<file path="src/rtl/traffic_pkg.sv">
// traffic_pkg: light encodings, phase enum and error codes shared by controller and monitor
package traffic_pkg;
  localparam logic [2:0] LT_RED = 3'b100;
  localparam logic [2:0] LT_YEL = 3'b010;
  localparam logic [2:0] LT_GRN = 3'b001;
  typedef enum logic [1:0] {
    PH_SYNC   = 2'd0,
    PH_RED    = 2'd1,
    PH_GREEN  = 2'd2,
    PH_YELLOW = 2'd3
  } phase_e;
  localparam logic [2:0] ERR_NONE      = 3'd0;
  localparam logic [2:0] ERR_BAD_ENC   = 3'd1;
  localparam logic [2:0] ERR_BAD_TRANS = 3'd2;
  localparam logic [2:0] ERR_SHORT     = 3'd3;
  localparam logic [2:0] ERR_LONG      = 3'd4;
  function automatic logic [2:0] next_light(phase_e p);
    return p == PH_RED ? LT_GRN : p == PH_GREEN ? LT_YEL : LT_RED;
  endfunction
endpackage

</file>
<file path="src/rtl/dwell_counter.sv">
// dwell_counter: loads 1 on clear, otherwise counts up and holds at all-ones
module dwell_counter
  import traffic_pkg::*;
#(
  parameter int CNT_W = 32
) (
  input  logic             clk,
  input  logic             reset,
  input  logic             i_clear,
  input  logic             i_enable,
  output logic [CNT_W-1:0] o_count
);
  logic [CNT_W-1:0] r_count;
  // restart at 1 when the observed value changes, saturate instead of wrapping
  always_ff @(posedge clk)
    if (!reset) r_count <= '0;
    else if (i_clear) r_count <= CNT_W'(1);
    else if (i_enable && r_count != '1) r_count <= r_count + 1'b1;
  assign o_count = r_count;
endmodule

</file>
<file path="src/rtl/traffic_monitor.sv">
// traffic_monitor: tracks an observed light sequence and flags encoding, order and dwell violations
module traffic_monitor
  import traffic_pkg::*;
#(
  parameter int RED_MIN   = 20,
  parameter int RED_MAX   = 40,
  parameter int GREEN_MIN = 20,
  parameter int GREEN_MAX = 40,
  parameter int YEL_MIN   = 5,
  parameter int YEL_MAX   = 10,
  parameter int CNT_W     = 32
) (
  input  logic        clk,
  input  logic        reset,
  input  logic [2:0]  lights,
  output logic [1:0]  phase,
  output logic        err_valid,
  output logic [2:0]  err_code,
  output logic        err_sticky,
  output logic [15:0] cycles_done
);
  logic [2:0]       r_lights_q, r_prev;
  phase_e           r_phase, w_phase_nxt;
  logic             r_exempt;
  logic [CNT_W-1:0] w_dwell;
  logic [CNT_W:0]   w_min, w_max;
  logic             w_chg, w_tracked, w_legal, w_bad_enc, w_bad_trans, w_short, w_long, w_y2r;
  logic [2:0]       w_code;

  dwell_counter #(.CNT_W(CNT_W)) u_dwell (
    .clk      (clk),
    .reset    (reset),
    .i_clear  (w_chg),
    .i_enable (1'b1),
    .o_count  (w_dwell)
  );

  assign w_chg       = r_lights_q != r_prev;
  assign w_tracked   = r_phase != PH_SYNC;
  assign w_legal     = r_lights_q == next_light(r_phase);
  assign w_min       = r_phase == PH_RED ? (CNT_W+1)'(RED_MIN) : r_phase == PH_GREEN ? (CNT_W+1)'(GREEN_MIN) : (CNT_W+1)'(YEL_MIN);
  assign w_max       = r_phase == PH_RED ? (CNT_W+1)'(RED_MAX) : r_phase == PH_GREEN ? (CNT_W+1)'(GREEN_MAX) : (CNT_W+1)'(YEL_MAX);
  assign w_bad_enc   = w_chg && !$onehot(r_lights_q);
  assign w_bad_trans = w_tracked && w_chg && $onehot(r_lights_q) && !w_legal;
  assign w_short     = w_tracked && w_chg && w_legal && !(r_phase == PH_RED && r_exempt) && {1'b0, w_dwell} < w_min;
  assign w_long      = w_tracked && !w_chg && {1'b0, w_dwell} == w_max && w_dwell != '1;
  assign w_y2r       = r_phase == PH_YELLOW && w_chg && w_legal;
  assign phase       = r_phase;

  // highest-priority violation and next tracked phase
  always_comb begin
    w_code      = w_bad_enc ? ERR_BAD_ENC : w_bad_trans ? ERR_BAD_TRANS : w_short ? ERR_SHORT : w_long ? ERR_LONG : ERR_NONE;
    w_phase_nxt = (w_bad_enc || w_bad_trans) ? PH_SYNC :
                  !w_tracked ? (r_lights_q == LT_RED ? PH_RED : PH_SYNC) :
                  !w_chg ? r_phase :
                  r_phase == PH_RED ? PH_GREEN : r_phase == PH_GREEN ? PH_YELLOW : PH_RED;
  end

  // input capture, phase tracking, error reporting and round counting
  always_ff @(posedge clk)
    if (!reset) begin
      r_lights_q  <= 3'b000;
      r_prev      <= 3'b000;
      r_phase     <= PH_SYNC;
      r_exempt    <= 1'b0;
      err_valid   <= 1'b0;
      err_code    <= ERR_NONE;
      err_sticky  <= 1'b0;
      cycles_done <= '0;
    end else begin
      r_lights_q  <= lights;
      r_prev      <= r_lights_q;
      r_phase     <= w_phase_nxt;
      r_exempt    <= !w_tracked || (r_exempt && w_phase_nxt == PH_RED);
      err_valid   <= w_code != ERR_NONE;
      err_code    <= w_code;
      err_sticky  <= err_sticky || w_code != ERR_NONE;
      if (w_y2r && cycles_done != 16'hFFFF) cycles_done <= cycles_done + 16'd1;
    end
endmodule

</file>
<file path="config.mk">
export PLATFORM = asap7
export DESIGN_NAME = traffic_monitor
export DESIGN_NICKNAME = d
export VERILOG_FILES = /design/src/rtl/traffic_pkg.sv /design/src/rtl/dwell_counter.sv /design/src/rtl/traffic_monitor.sv
export SDC_FILE = /design/constraint.sdc
export NUM_CORES = 1
export LEC_CHECK = 0
export ABC_AREA = 1
export BUFFER_PORTS_ARGS = -buffer_cell BUFx4_ASAP7_75t_R
export CAP_MARGIN = 20
export CORE_MARGIN = 1.2
export CORE_UTILIZATION = 55
export CORNER = BC
export DETAILED_ROUTE_END_ITERATION = 16
export GPL_ROUTABILITY_DRIVEN = 0
export PLACE_DENSITY = 0.75
export REMOVE_ABC_BUFFERS = 1
export SYNTH_ARGS = -nofsm -noshare
export SYNTH_HDL_FRONTEND = slang
export SYNTH_HIERARCHICAL = 1
export SYNTH_MINIMUM_KEEP_SIZE = 0
export SYNTH_SLANG_ARGS = --single-unit
</file>
<file path="constraint.sdc">
# times in ps, capacitances in fF
create_clock -name clk -period 355 [get_ports clk]
set_clock_uncertainty 15 [all_clocks]
set_input_delay 17.75 -clock clk [delete_from_list [all_inputs] [get_ports clk]]
set_output_delay 17.75 -clock clk [all_outputs]
set_load 1 [all_outputs]
</file>
==> results.json <==
{
  "totalWireLength_mm": 1.132,
  "hold_slack_ps": 3.363,
  "dr.max_layer_used": "M5",
  "final_common_cell": "NAND2x1",
  "relSlewSlack_pct": 53.86,
  "cts_root_buf": "BUFx4",
  "endpoint_kind": "flip-flop",
  "die-area_sq_um": 183.5,
  "rows": 40,
  "port_buffers": 27,
  "yosys_warnings": 33,
  "avgSynthCellArea_sq_um": 0.1147,
  "die_h_um": 13.55,
  "worstHoldPathType": "in -> reg",
  "path_max_fanout": 20,
  "num_vias": 4484,
  "wl_m4_um": 68,
  "status": "finished clean",
  "cellPowerDensity_nw_per_um2": 9369,
  "rsz0062_at_grt": "no",
  "p_leak_nw": 46.25,
  "grt_max_degree": 21,
  "async_flop_share_pct": 0,
  "final_max_slew_viol_count": 0,
  "clkSlewWorstSetupHoldPaths_ps": 17,
  "final_cells": 720,
  "cts.sinks": 62,
  "syn_inst": 596,
  "period_needed_ps": 280.4,
  "antenna_cells": 0,
  "hpwl_um": 881.6,
  "tightest_slew_ps": 147.6,
  "final_nets": 640,
  "drc": 0,
  "grtUsageTotal_pct": 8.161,
  "grt_pass1_vias": 4342,
  "crit_start": "u_dwell/o_count[0]",
  "initial_utilization_pct": 57.16,
  "hold_viol": 0,
  "fin_crit_sh_pct": 78.98,
  "cts_tree": "built",
  "maxCapViolCount": 0,
  "cp-start-kind": "flip-flop",
  "max-vdd-ir-drop_uv": 7127,
  "hold_path_startpoint": "reset",
  "grt-ovfl-total": 0,
  "antenna_left": 0,
  "ys_seq_area_share_pct": 26.46,
  "worstSetupPathType": "reg -> reg",
  "area_delta_synth_final_pct": 11.20,
  "htreeDepth": 3,
  "worstPathArrival_ps": 306,
  "max_freq_ghz": 3.567,
  "syn_area_sq_um": 68.34,
  "clkLatencyLatePin_ps": 48,
  "layout-drive-gt1-share_pct": 21.72,
  "wl_m2_um": 462,
  "ys_ff_latch": 62,
  "r2r_start": "u_dwell/o_count[0]",
  "reg2regPathDepth": 8,
  "drt-initial-drc-count": 43,
  "ios": 28,
  "min_path_cells": 5,
  "ys.flop_type": "DFFHQNx1",
  "clock_path_buffers": 2,
  "wl_m3_um": 561,
  "setup_viol": 0,
  "routedWlPerCell_um": 1.572,
  "required_ps": 380,
  "core_area_sq_um": 119.6,
  "p_total_w": 0.0007120,
  "dr.pass1.iters": 3,
  "routed_via_density": 6.228,
  "grt_pass1_wl_mm": 1.942,
  "layout_common_cells": "NAND2x1 (125), NOR2x1 (119), INVx1 (82), DFFHQNx1 (62), AOI21x1 (49)",
  "setup_tns_ps": 0,
  "chipWidth_um": 13.55,
  "synth_cell_types": 32,
  "fin_util_pct": 63.56,
  "cts_buffers": 9,
  "n_fill_cell": 618,
  "dpl.cell_count": 692
}
==> power breakdown <==
| group | internal [W] | total [W] | switching (W) |
|---|---|---|---|
| Combinational | 0.0000332 | 0.0000879 | 0.0000547 |
| Clock | 0.000233 | 0.000349 | 0.000116 |
| Sequential | 0.000269 | 0.000275 | 0.00000661 |
==> sequential cells by signal (all words and copies together), names as in the netlist <==
register and cells:
r_exempt 1, r_lights_q 3, err_valid 1, r_prev 3, err_code 3, phase 2, u_dwell/o_count 32, err_sticky 1
cycles_done 16
==> layer usage <==
metal,vias up,track usage (%)
M6,0,0
M7,-,0
M2,2388,18.25
M3,170,16.45
M5,0,3.219
M1,1884,-
M4,42,1.815
==> layout make-up <==
type	count	area [sq um]	area share [%]
sequential	62	18.08	23.79
multi-input combinational	428	44.25	58.23
inverter	88	3.966	5.219
tie	2	0.08748	0.1151
clock buffer	14	2.901	3.818
clock inverter	2	0.1895	0.2494
timing repair buffer	44	4.184	5.507
tap	80	2.333	3.070
==> timing repair <==
action	in CTS	in global routing
setup buffers	0	0
gates resized for setup	0	0
hold buffers	12	0
endpoints found under the hold margin	14	0
==> cell families after synthesis <==
kind of cell / Yosys count / share of synthesized area (%)
AND/OR/NAND/NOR: 305 / 42.48
AO/OA/AOI/OAI: 98 / 16.36
buffers and inverters: 105 / 8.726
XOR/XNOR: 25 / 5.910
other: 1 / 0.06401
flip-flops: 62 / 26.46
==> synthesized netlist by cell type (8+ instances only) <==
cell | count | area share [%]
NAND2x1 | 125 | 16
NOR2x1 | 119 | 15
INVx1 | 82 | 5.2
DFFHQNx1 | 62 | 26
AOI21x1 | 49 | 8.4
OAI21x1 | 34 | 5.8
XOR2x2 | 23 | 5.4
AND2x2 | 16 | 2.0
NOR3x1 | 11 | 2.6
OA21x2 | 11 | 1.6
BUFx6f | 9 | 1.9
NOR2x2 | 9 | 1.9
NAND2x2 | 8 | 1.7
==> path summary, 6_finish.rpt <==
check | slack, ps | end
setup / recovery | 75 | u_dwell/o_count[4]
hold / removal | 3 | u_dwell/o_count[0]
setup reg to reg | 75 | u_dwell/o_count[4]
hold reg to reg | 26 | u_dwell/o_count[31]
==> worst max-delay path, stage by stage, from the launching register on <==
cell      delay, ps
DFFHQNx1         54
NOR2x2           22
NAND2x2          27
NOR2x2           23
NAND2x2          17
OAI21x1          41
BUFx6f           36
OAI21x1          12
AND2x2           16
==> per-stage QoR <==
stage | area [sq um] | setup slack [ps]
2_1_floorplan | 66.38 | 20.48
3_3_place_gp | 72.03 | 79.90
3_5_place_dp | 72.03 | 76.66
4_1_cts | 75.99 | 79.02
5_1_grt | 75.99 | 67.76
6_report | 75.99 | 74.64
Note: power is estimated with default switching activity, not from simulation.
